### src/rtl/arm_mc_pkg.sv
// rtl/arm_mc_pkg.sv - shared types and encodings for the ARM multicycle control unit
// Holds the main FSM state enum, ALU operation enum, instruction field codes
// (op, data-processing cmd, condition) and datapath mux-select constants.
package arm_mc_pkg;

    typedef enum logic [3:0] {
        S_FETCH,
        S_DECODE,
        S_MEMADR,
        S_MEMREAD,
        S_MEMWB,
        S_MEMWRITE,
        S_EXECR,
        S_EXECI,
        S_ALUWB,
        S_BRANCH
    } state_t;

    typedef enum logic [1:0] {
        ALU_ADD = 2'b00,
        ALU_SUB = 2'b01,
        ALU_AND = 2'b10,
        ALU_ORR = 2'b11
    } alu_ctl_t;

    // op[27:26]
    localparam logic [1:0] OP_DP    = 2'b00;
    localparam logic [1:0] OP_MEM   = 2'b01;
    localparam logic [1:0] OP_BR    = 2'b10;
    localparam logic [1:0] OP_UNDEF = 2'b11;

    // data-processing cmd[24:21]
    localparam logic [3:0] CMD_AND = 4'b0000;
    localparam logic [3:0] CMD_SUB = 4'b0010;
    localparam logic [3:0] CMD_ADD = 4'b0100;
    localparam logic [3:0] CMD_CMP = 4'b1010;
    localparam logic [3:0] CMD_ORR = 4'b1100;

    // cond[31:28]
    localparam logic [3:0] COND_EQ = 4'b0000;
    localparam logic [3:0] COND_NE = 4'b0001;
    localparam logic [3:0] COND_CS = 4'b0010;
    localparam logic [3:0] COND_CC = 4'b0011;
    localparam logic [3:0] COND_MI = 4'b0100;
    localparam logic [3:0] COND_PL = 4'b0101;
    localparam logic [3:0] COND_VS = 4'b0110;
    localparam logic [3:0] COND_VC = 4'b0111;
    localparam logic [3:0] COND_HI = 4'b1000;
    localparam logic [3:0] COND_LS = 4'b1001;
    localparam logic [3:0] COND_GE = 4'b1010;
    localparam logic [3:0] COND_LT = 4'b1011;
    localparam logic [3:0] COND_GT = 4'b1100;
    localparam logic [3:0] COND_LE = 4'b1101;
    localparam logic [3:0] COND_AL = 4'b1110;

    // datapath mux selects
    localparam logic       SRCA_REG    = 1'b0;
    localparam logic       SRCA_PC     = 1'b1;
    localparam logic [1:0] SRCB_REG    = 2'b00;
    localparam logic [1:0] SRCB_IMM    = 2'b01;
    localparam logic [1:0] SRCB_FOUR   = 2'b10;
    localparam logic [1:0] RES_ALUOUT  = 2'b00;
    localparam logic [1:0] RES_DATA    = 2'b01;
    localparam logic [1:0] RES_ALU     = 2'b10;
    localparam logic       ADDR_PC     = 1'b0;
    localparam logic       ADDR_RESULT = 1'b1;
    localparam logic [1:0] IMM_8       = 2'b00;
    localparam logic [1:0] IMM_12      = 2'b01;
    localparam logic [1:0] IMM_24      = 2'b10;

endpackage

### src/rtl/arm_multicycle_control_unit_if.sv
// rtl/arm_multicycle_control_unit_if.sv - instruction/flag inputs and datapath control bundle
// Ports: i_Instr, i_ALU_Flags (into the control unit); o_PC_Write, o_MemWrite,
// o_RegWrite, o_InstructionWrite, o_AddressSrc, o_ALU_Src_A, o_RegSrc,
// o_ImmediateSrc, o_ALU_Src_B, o_ALU_Control, o_ResultSrc (out of it).
// master = control unit side, slave = datapath side.
interface arm_multicycle_control_unit_if;

    logic [31:0] i_Instr;
    logic [3:0]  i_ALU_Flags;
    logic        o_PC_Write;
    logic        o_MemWrite;
    logic        o_RegWrite;
    logic        o_InstructionWrite;
    logic        o_AddressSrc;
    logic        o_ALU_Src_A;
    logic [1:0]  o_RegSrc;
    logic [1:0]  o_ImmediateSrc;
    logic [1:0]  o_ALU_Src_B;
    logic [1:0]  o_ALU_Control;
    logic [1:0]  o_ResultSrc;

    modport master (
        input  i_Instr, i_ALU_Flags,
        output o_PC_Write, o_MemWrite, o_RegWrite, o_InstructionWrite,
               o_AddressSrc, o_ALU_Src_A, o_RegSrc, o_ImmediateSrc,
               o_ALU_Src_B, o_ALU_Control, o_ResultSrc
    );

    modport slave (
        output i_Instr, i_ALU_Flags,
        input  o_PC_Write, o_MemWrite, o_RegWrite, o_InstructionWrite,
               o_AddressSrc, o_ALU_Src_A, o_RegSrc, o_ImmediateSrc,
               o_ALU_Src_B, o_ALU_Control, o_ResultSrc
    );

endinterface

### src/rtl/arm_mc_cond_logic.sv
// rtl/arm_mc_cond_logic.sv - NZCV flag register, condition evaluation, CondEx register
// Ports: i_CLK, i_NRESET (async active-low); i_cond condition field;
// i_alu_flags ALU NZCV; i_cond_latch (capture CondEx, asserted in DECODE);
// i_flag_write_req (flag update wanted, gated here by CondEx); o_cond_ex.
module arm_mc_cond_logic
    import arm_mc_pkg::*;
(
    input  logic       i_CLK,
    input  logic       i_NRESET,
    input  logic [3:0] i_cond,
    input  logic [3:0] i_alu_flags,
    input  logic       i_cond_latch,
    input  logic       i_flag_write_req,
    output logic       o_cond_ex
);

    logic [3:0] flags_q;
    logic       cond_ex_q;
    logic       cond_now;
    logic       n_f, z_f, c_f, v_f;

    assign {n_f, z_f, c_f, v_f} = flags_q;

    always_comb begin
        cond_now = 1'b0;
        case (i_cond)
            COND_EQ: cond_now = z_f;
            COND_NE: cond_now = !z_f;
            COND_CS: cond_now = c_f;
            COND_CC: cond_now = !c_f;
            COND_MI: cond_now = n_f;
            COND_PL: cond_now = !n_f;
            COND_VS: cond_now = v_f;
            COND_VC: cond_now = !v_f;
            COND_HI: cond_now = c_f && !z_f;
            COND_LS: cond_now = !c_f || z_f;
            COND_GE: cond_now = (n_f == v_f);
            COND_LT: cond_now = (n_f != v_f);
            COND_GT: cond_now = !z_f && (n_f == v_f);
            COND_LE: cond_now = z_f || (n_f != v_f);
            COND_AL: cond_now = 1'b1;
            default: cond_now = 1'b0;    // 1111 never executes
        endcase
    end

    // CondEx is frozen at the end of DECODE so later flag updates in the
    // same instruction cannot change whether it executes.
    always_ff @(posedge i_CLK or negedge i_NRESET) begin
        if (!i_NRESET) begin
            flags_q   <= 4'b0000;
            cond_ex_q <= 1'b0;
        end else begin
            if (i_cond_latch) begin
                cond_ex_q <= cond_now;
            end
            if (i_flag_write_req && cond_ex_q) begin
                flags_q <= i_alu_flags;
            end
        end
    end

    assign o_cond_ex = cond_ex_q;

endmodule

### src/rtl/arm_multicycle_control_unit.sv
// rtl/arm_multicycle_control_unit.sv - multicycle ARM main FSM and instruction decoder
// Ports: i_CLK rising-edge clock; i_NRESET async active-low reset;
// bus (master modport): instruction/ALU flags in, datapath strobes and mux selects out.
// Latencies: DP 4, LDR 5, STR 4, B 3 cycles; undefined op returns after DECODE.
module arm_multicycle_control_unit
    import arm_mc_pkg::*;
(
    input  logic                          i_CLK,
    input  logic                          i_NRESET,
    arm_multicycle_control_unit_if.master bus
);

    state_t     state, state_next;

    logic [3:0] cond;
    logic [1:0] op;
    logic [5:0] funct;
    logic [3:0] cmd;
    logic [3:0] rd;
    logic       s_bit, l_bit, u_bit;
    logic       unused_instr_bits;

    logic       cond_ex;
    logic       is_exec;
    alu_ctl_t   dp_alu;
    logic       dp_supported;
    logic       dp_writes_rd;
    logic       is_cmp;

    logic       pc_write, mem_write, reg_write, instr_write;
    logic       address_src, alu_src_a;
    logic [1:0] imm_src, alu_src_b, result_src;
    alu_ctl_t   alu_ctl;

    assign cond  = bus.i_Instr[31:28];
    assign op    = bus.i_Instr[27:26];
    assign funct = bus.i_Instr[25:20];
    assign cmd   = bus.i_Instr[24:21];
    assign u_bit = bus.i_Instr[23];
    assign s_bit = funct[0];
    assign l_bit = funct[0];
    assign rd    = bus.i_Instr[15:12];
    assign unused_instr_bits = ^{bus.i_Instr[19:16], bus.i_Instr[11:0]};

    // data-processing command decode; unsupported cmds become a NOP that
    // still walks EXEC -> ALUWB but writes neither Rd nor flags
    always_comb begin
        dp_alu       = ALU_ADD;
        dp_supported = 1'b1;
        dp_writes_rd = 1'b1;
        is_cmp       = 1'b0;
        case (cmd)
            CMD_ADD: dp_alu = ALU_ADD;
            CMD_SUB: dp_alu = ALU_SUB;
            CMD_AND: dp_alu = ALU_AND;
            CMD_ORR: dp_alu = ALU_ORR;
            CMD_CMP: begin
                dp_alu       = ALU_SUB;
                dp_writes_rd = 1'b0;
                is_cmp       = 1'b1;
            end
            default: begin
                dp_supported = 1'b0;
                dp_writes_rd = 1'b0;
            end
        endcase
    end

    assign is_exec = (state == S_EXECR) || (state == S_EXECI);

    arm_mc_cond_logic u_cond_logic (
        .i_CLK            (i_CLK),
        .i_NRESET         (i_NRESET),
        .i_cond           (cond),
        .i_alu_flags      (bus.i_ALU_Flags),
        .i_cond_latch     (state == S_DECODE),
        .i_flag_write_req (is_exec && dp_supported && (s_bit || is_cmp)),
        .o_cond_ex        (cond_ex)
    );

    always_ff @(posedge i_CLK or negedge i_NRESET) begin
        if (!i_NRESET) begin
            state <= S_FETCH;
        end else begin
            state <= state_next;
        end
    end

    always_comb begin
        state_next = S_FETCH;
        case (state)
            S_FETCH:  state_next = S_DECODE;
            S_DECODE: begin
                case (op)
                    OP_MEM:   state_next = S_MEMADR;
                    OP_DP:    state_next = funct[5] ? S_EXECI : S_EXECR;
                    OP_BR:    state_next = S_BRANCH;
                    OP_UNDEF: state_next = S_FETCH;
                    default:  state_next = S_FETCH;
                endcase
            end
            S_MEMADR: state_next = l_bit ? S_MEMREAD : S_MEMWRITE;
            S_MEMREAD: state_next = S_MEMWB;
            S_EXECR,
            S_EXECI:  state_next = S_ALUWB;
            default:  state_next = S_FETCH;
        endcase
    end

    always_comb begin
        pc_write    = 1'b0;
        mem_write   = 1'b0;
        reg_write   = 1'b0;
        instr_write = 1'b0;
        address_src = ADDR_PC;
        alu_src_a   = SRCA_REG;
        imm_src     = IMM_8;
        alu_src_b   = SRCB_REG;
        alu_ctl     = ALU_ADD;
        result_src  = RES_ALUOUT;
        case (state)
            S_FETCH: begin
                instr_write = 1'b1;
                pc_write    = 1'b1;
                address_src = ADDR_PC;
                alu_src_a   = SRCA_PC;
                alu_src_b   = SRCB_FOUR;
                result_src  = RES_ALU;
            end
            S_DECODE: begin
                alu_src_a  = SRCA_PC;
                alu_src_b  = SRCB_FOUR;
                result_src = RES_ALU;
            end
            S_MEMADR: begin
                alu_src_a = SRCA_REG;
                alu_src_b = SRCB_IMM;
                imm_src   = IMM_12;
                alu_ctl   = u_bit ? ALU_ADD : ALU_SUB;
            end
            S_MEMREAD: begin
                address_src = ADDR_RESULT;
                result_src  = RES_ALUOUT;
            end
            S_MEMWB: begin
                result_src = RES_DATA;
                reg_write  = cond_ex && (rd != 4'hF);
            end
            S_MEMWRITE: begin
                address_src = ADDR_RESULT;
                result_src  = RES_ALUOUT;
                mem_write   = cond_ex;
            end
            S_EXECR: begin
                alu_src_a = SRCA_REG;
                alu_src_b = SRCB_REG;
                alu_ctl   = dp_alu;
            end
            S_EXECI: begin
                alu_src_a = SRCA_REG;
                alu_src_b = SRCB_IMM;
                imm_src   = IMM_8;
                alu_ctl   = dp_alu;
            end
            S_ALUWB: begin
                result_src = RES_ALUOUT;
                reg_write  = cond_ex && dp_writes_rd && (rd != 4'hF);
            end
            S_BRANCH: begin
                alu_src_a  = SRCA_REG;
                alu_src_b  = SRCB_IMM;
                imm_src    = IMM_24;
                alu_ctl    = ALU_ADD;
                result_src = RES_ALU;
                pc_write   = cond_ex;
            end
            default: ;
        endcase
        // state is already FETCH while reset is low; keep its strobes quiet
        if (!i_NRESET) begin
            pc_write    = 1'b0;
            mem_write   = 1'b0;
            reg_write   = 1'b0;
            instr_write = 1'b0;
        end
    end

    assign bus.o_PC_Write         = pc_write;
    assign bus.o_MemWrite         = mem_write;
    assign bus.o_RegWrite         = reg_write;
    assign bus.o_InstructionWrite = instr_write;
    assign bus.o_AddressSrc       = address_src;
    assign bus.o_ALU_Src_A        = alu_src_a;
    assign bus.o_ImmediateSrc     = imm_src;
    assign bus.o_ALU_Src_B        = alu_src_b;
    assign bus.o_ALU_Control      = alu_ctl;
    assign bus.o_ResultSrc        = result_src;
    // register-file read port selects follow the instruction register
    assign bus.o_RegSrc           = {(op == OP_MEM) && !l_bit, (op == OP_BR)};

endmodule

### src/flat_wrapper.sv
// flat-port wrapper written by rule: the top's interface ports become plain ports
module arm_multicycle_control_unit_flat import arm_mc_pkg::*;
  (i_CLK, i_NRESET, bus_i_Instr, bus_i_ALU_Flags, bus_o_PC_Write, bus_o_MemWrite, bus_o_RegWrite, bus_o_InstructionWrite, bus_o_AddressSrc, bus_o_ALU_Src_A, bus_o_RegSrc, bus_o_ImmediateSrc, bus_o_ALU_Src_B, bus_o_ALU_Control, bus_o_ResultSrc);
  arm_multicycle_control_unit_if bus_i ();
  input  logic i_CLK;
  input  logic i_NRESET;
  input wire logic [$bits(bus_i.i_Instr)-1:0] bus_i_Instr;
  input wire logic [$bits(bus_i.i_ALU_Flags)-1:0] bus_i_ALU_Flags;
  output wire logic [$bits(bus_i.o_PC_Write)-1:0] bus_o_PC_Write;
  output wire logic [$bits(bus_i.o_MemWrite)-1:0] bus_o_MemWrite;
  output wire logic [$bits(bus_i.o_RegWrite)-1:0] bus_o_RegWrite;
  output wire logic [$bits(bus_i.o_InstructionWrite)-1:0] bus_o_InstructionWrite;
  output wire logic [$bits(bus_i.o_AddressSrc)-1:0] bus_o_AddressSrc;
  output wire logic [$bits(bus_i.o_ALU_Src_A)-1:0] bus_o_ALU_Src_A;
  output wire logic [$bits(bus_i.o_RegSrc)-1:0] bus_o_RegSrc;
  output wire logic [$bits(bus_i.o_ImmediateSrc)-1:0] bus_o_ImmediateSrc;
  output wire logic [$bits(bus_i.o_ALU_Src_B)-1:0] bus_o_ALU_Src_B;
  output wire logic [$bits(bus_i.o_ALU_Control)-1:0] bus_o_ALU_Control;
  output wire logic [$bits(bus_i.o_ResultSrc)-1:0] bus_o_ResultSrc;
  assign bus_i.i_Instr = bus_i_Instr;
  assign bus_i.i_ALU_Flags = bus_i_ALU_Flags;
  assign bus_o_PC_Write = bus_i.o_PC_Write;
  assign bus_o_MemWrite = bus_i.o_MemWrite;
  assign bus_o_RegWrite = bus_i.o_RegWrite;
  assign bus_o_InstructionWrite = bus_i.o_InstructionWrite;
  assign bus_o_AddressSrc = bus_i.o_AddressSrc;
  assign bus_o_ALU_Src_A = bus_i.o_ALU_Src_A;
  assign bus_o_RegSrc = bus_i.o_RegSrc;
  assign bus_o_ImmediateSrc = bus_i.o_ImmediateSrc;
  assign bus_o_ALU_Src_B = bus_i.o_ALU_Src_B;
  assign bus_o_ALU_Control = bus_i.o_ALU_Control;
  assign bus_o_ResultSrc = bus_i.o_ResultSrc;
  arm_multicycle_control_unit u_core (.i_CLK(i_CLK), .i_NRESET(i_NRESET), .bus(bus_i));
endmodule
### config.mk
export PLATFORM = asap7
export DESIGN_NAME = arm_multicycle_control_unit_flat
export DESIGN_NICKNAME = d
export VERILOG_FILES = /design/src/rtl/arm_mc_pkg.sv /design/src/rtl/arm_multicycle_control_unit_if.sv /design/src/rtl/arm_mc_cond_logic.sv /design/src/rtl/arm_multicycle_control_unit.sv /design/src/flat_wrapper.sv
export SDC_FILE = /design/constraint.sdc
export NUM_CORES = 1
export LEC_CHECK = 0
export BUFFER_PORTS_ARGS = -buffer_cell BUFx4_ASAP7_75t_R
export CAP_MARGIN = 20
export CORE_ASPECT_RATIO = 0.75
export CORE_UTILIZATION = 40
export CORNER = TC
export DETAILED_ROUTE_END_ITERATION = 8
export PLACE_DENSITY = 0.72
export SETUP_SLACK_MARGIN = 30.0
export SYNTH_ARGS = -nofsm -noshare
export SYNTH_HDL_FRONTEND = slang
export SYNTH_SLANG_ARGS = --single-unit
### constraint.sdc
# times in ps, capacitances in fF
create_clock -name i_CLK -period 323 [get_ports i_CLK]
set_input_delay 16.15 -clock i_CLK [delete_from_list [all_inputs] [get_ports i_CLK]]
set_output_delay 16.15 -clock i_CLK [all_outputs]
set_load 1 [all_outputs]
==> reports/metrics.cfg <==
[route]
drc=0
drtIter0Drc=40
maxUsedRoutingLayer=M5
ant_nets=0
route.vias.total=1194
m2Wirelength_um=109
wl_um=297
viasPerCell=6.15
firstDrtPassIters=2
m3_length_um=136
routed-wl-m4_um=36
drt-wirelength-per-cell_um=1.53

[setup_path]
arrival_ps=262
start_kind=register
worstPathRequired_ps=307
critPathMostFrequentCell=AO21x1
path_cells=BUFx6f, INVx1, AND3x1, AO21x1, AO21x1, BUFx4
r2r_setup_slack_ps=79
worstSetupPathType=reg -> out
rr_endpoint=u_core.u_cond_logic.flags_q[0]
cpMaxStageDelayCell=DFFASRHQNx1
worstReg2RegStart=u_core.state[3]
critPathMaxFanout=12
max_stage_delay_ps=73
crit_path_end_kind=primary output
r2r_cells=5

[yosys]
netlist.area_leader.share_pct=26.7
syn_area_um2=12.8
synth_flop_cell=DFFASRHQNx1
yosysMostFrequentCell=INVx1
syn_inst=109
ys_seq_elements=9
synth-compound-area-share_pct=22.6
synthAdderAreaFrac_pct=0
synthArstFlopShare_pct=100
synth_warnings=1
synth_comb_area_leader=simple AND/OR/NAND/NOR gates
yosys.area_share.xor_xnor_pct=7.66
syn_avg_cell_area_um2=0.117
synth_top_area_cell=DFFASRHQNx1
synth_area_leaders=DFFASRHQNx1 27%, AND3x1 7.5%, AO21x1 7.5%
yosysUniqueCellTypes=29
yosys.area_share.simple_pct=33.0
yosysSeqAreaShare_pct=26.7
synth_common_cells=15 x INVx1, 11 x AND3x1, 11 x AO21x1

[timing]
slew_violations=0
setup-violations-final=0
fin_setup_tns_ps=0
clock.fmax_mhz=3590
rsz0062_at_grt=no
min_period_over_period_pct=86.2
slew_headroom_pct=69.5
period_minus_slack_ps=278
worst_pin_slew_ps=97.8
fin_skew_ps=2.47
hold_viol=0

[power]
intPower_uw=189
switchingPower_uw=108
ir_drop_v=0.00299
swShare_pct=36.4
comb_power_share_pct=62.9
p_clk_share_pct=11.5
p_leak_nw=16.3
seqPwrFrac_pct=25.7
power_density_nw_per_um2=16100

[clock_tree]
cts_tree=built
cts_buffers=3
insertion_delay_ps=39
cts.sinks=9
cts_max_level=1
cts_buffer_depth=2
cts_root_buffer=BUFx2
path_clk_slew_ps=19

[global_routing]
gr-usage-all-layers_pct=6.31
grt_pass1_wl_um=492
overflow=0
grt_pass1_vias=1134
grt_max_degree=13

[final_layout]
ff_latch_area_um2=3.41
final_nets=199
final_area_um2=18.5
n_antenna_cell=0
area_growth_pct=45.1
final_layout_size_suffix_gt1_share_pct=45.6
fillers=163
multi_input_area_um2=8.08

[die]
die_w_um=8.52
die_h_um=6.89
start_util_pct=42.9
core_um2=29.7
dieArea_um2=58.7
io_pins=54
num_rows=17

[placed_design]
dpl_cell_area_um2=17.5
gp_congestion=0.483
portBuffers=37
hpwlAfterDp_um=236

[worst_hold_path]
min_from=bus_i_ALU_Flags[2]
hold_path_depth=2
min_path_type=in -> reg
min_to=u_core.u_cond_logic.flags_q[2]

[job]
cap_violations=0

[status]
status=completed

==> power by group through the flow <==
stage,sequential (mW),clock (mW),combinational [mW]
after global routing,0.0779,0.0360,0.195
final,0.0764,0.0341,0.187
after global placement,0.0788,0,0.174
after floorplan,0.0695,0,0.133
after detailed placement,0.0788,0,0.176
after CTS,0.0757,0.0343,0.186
==> layout by cell type (no fill, tap or decap) <==
cell type,count
BUFx4,37
INVx1,15
AND3x1,11
AO21x1,11
DFFASRHQNx1,9
TIEHIx1,9
AND2x2,8
NAND2x1,7
NOR2x1,6
AND4x1,5
BUFx2,5
BUFx3,5
AO32x1,4
OA21x2,4
OR4x1,3
XNOR2x2,3
OR5x1,2
XOR2x2,2
INVx2,1
OR2x2,1
OA33x2,1
OAI21x1,1
OA211x2,1
AO211x2,1
NAND3x1,1
XNOR2x1,1
AOI21x1,1
AND5x1,1
AO21x2,1
OA31x2,1
BUFx10,1
BUFx6f,1
==> worst max-delay path, delay by kind of cell, from the launching register on <==
family,cells,cell delay (ps)
AO/OA/AOI/OAI,2,37
buffers and inverters,3,75
AND/OR/NAND/NOR,1,36
flip-flops,1,73
==> per-stage QoR <==
step | setup slack [ps] | power (mW) | utilization, % | std cells | hold WS [ps]
after floorplan | 95.8 | 0.202 | - | 117 | -5.01
after global placement | 60.8 | 0.253 | 59.0 | 184 | 20.9
after detailed placement | 54.5 | 0.255 | 59.0 | 184 | 21.2
after CTS | 40.6 | 0.296 | 62.1 | 194 | 5.68
after global routing | 34.9 | 0.309 | 62.3 | 194 | 2.80
final | 44.5 | 0.298 | 62.3 | 194 | 6.16
==> worst max path at each step <==
stage / cells past startpoint / end / slack, ps / startpoint
after floorplan: 5 / u_core.u_cond_logic.o_cond_ex / 96 / u_core.u_cond_logic.flags_q[3]
after global placement: 4 / u_core.u_cond_logic.flags_q[3] / 61 / u_core.state[2]
after detailed placement: 4 / u_core.u_cond_logic.flags_q[0] / 55 / u_core.state[2]
after CTS: 6 / bus_o_ALU_Control[0] / 41 / u_core.state[1]
after global routing: 6 / bus_o_ALU_Control[0] / 35 / u_core.state[1]
final: 6 / bus_o_ALU_Control[0] / 45 / u_core.state[1]
==> final cells by class <==
class | instances | area share [%]
Multi-Input combinational cell | 77 | 43.6
Timing Repair Buffer | 45 | 24.3
Sequential cell | 9 | 18.4
Tap cell | 34 | 5.35
Inverter | 16 | 3.86
Clock buffer | 4 | 2.28
Tie cell | 9 | 2.13
==> registers in the layout (all words and copies together), names as in the netlist <==
signal / count
u_core.state: 4
u_core.u_cond_logic.flags_q: 4
u_core.u_cond_logic.o_cond_ex: 1
==> logic make-up (layout without fill, tap and decap cells) <==
group	Yosys count	after routing
simple gates	45	45
flops	9	9
compound gates	26	26
other cells	1	9
xor+xnor	6	6
buf+inv	22	65
==> per-layer routing <==
metal | vias to the layer above | GRT usage (%)
M3 | 82 | 11.5
M1 | 471 | -
M4 | 23 | 3.01
M6 | 0 | 0
M5 | 0 | 1.89
M2 | 618 | 14.7
M7 | - | 0
==> timing repair <==
| item | 4_1_cts | 5_1_grt |
|---|---|---|
| hold endpoints to repair | 9 | 0 |
| hold buffers | 2 | 0 |
| pin swaps | 0 | 0 |
| setup buffers | 4 | 0 |
| gates resized for setup | 0 | 1 |
| setup endpoints to repair | 2 | 1 |
(Power assumes the default switching activity.)
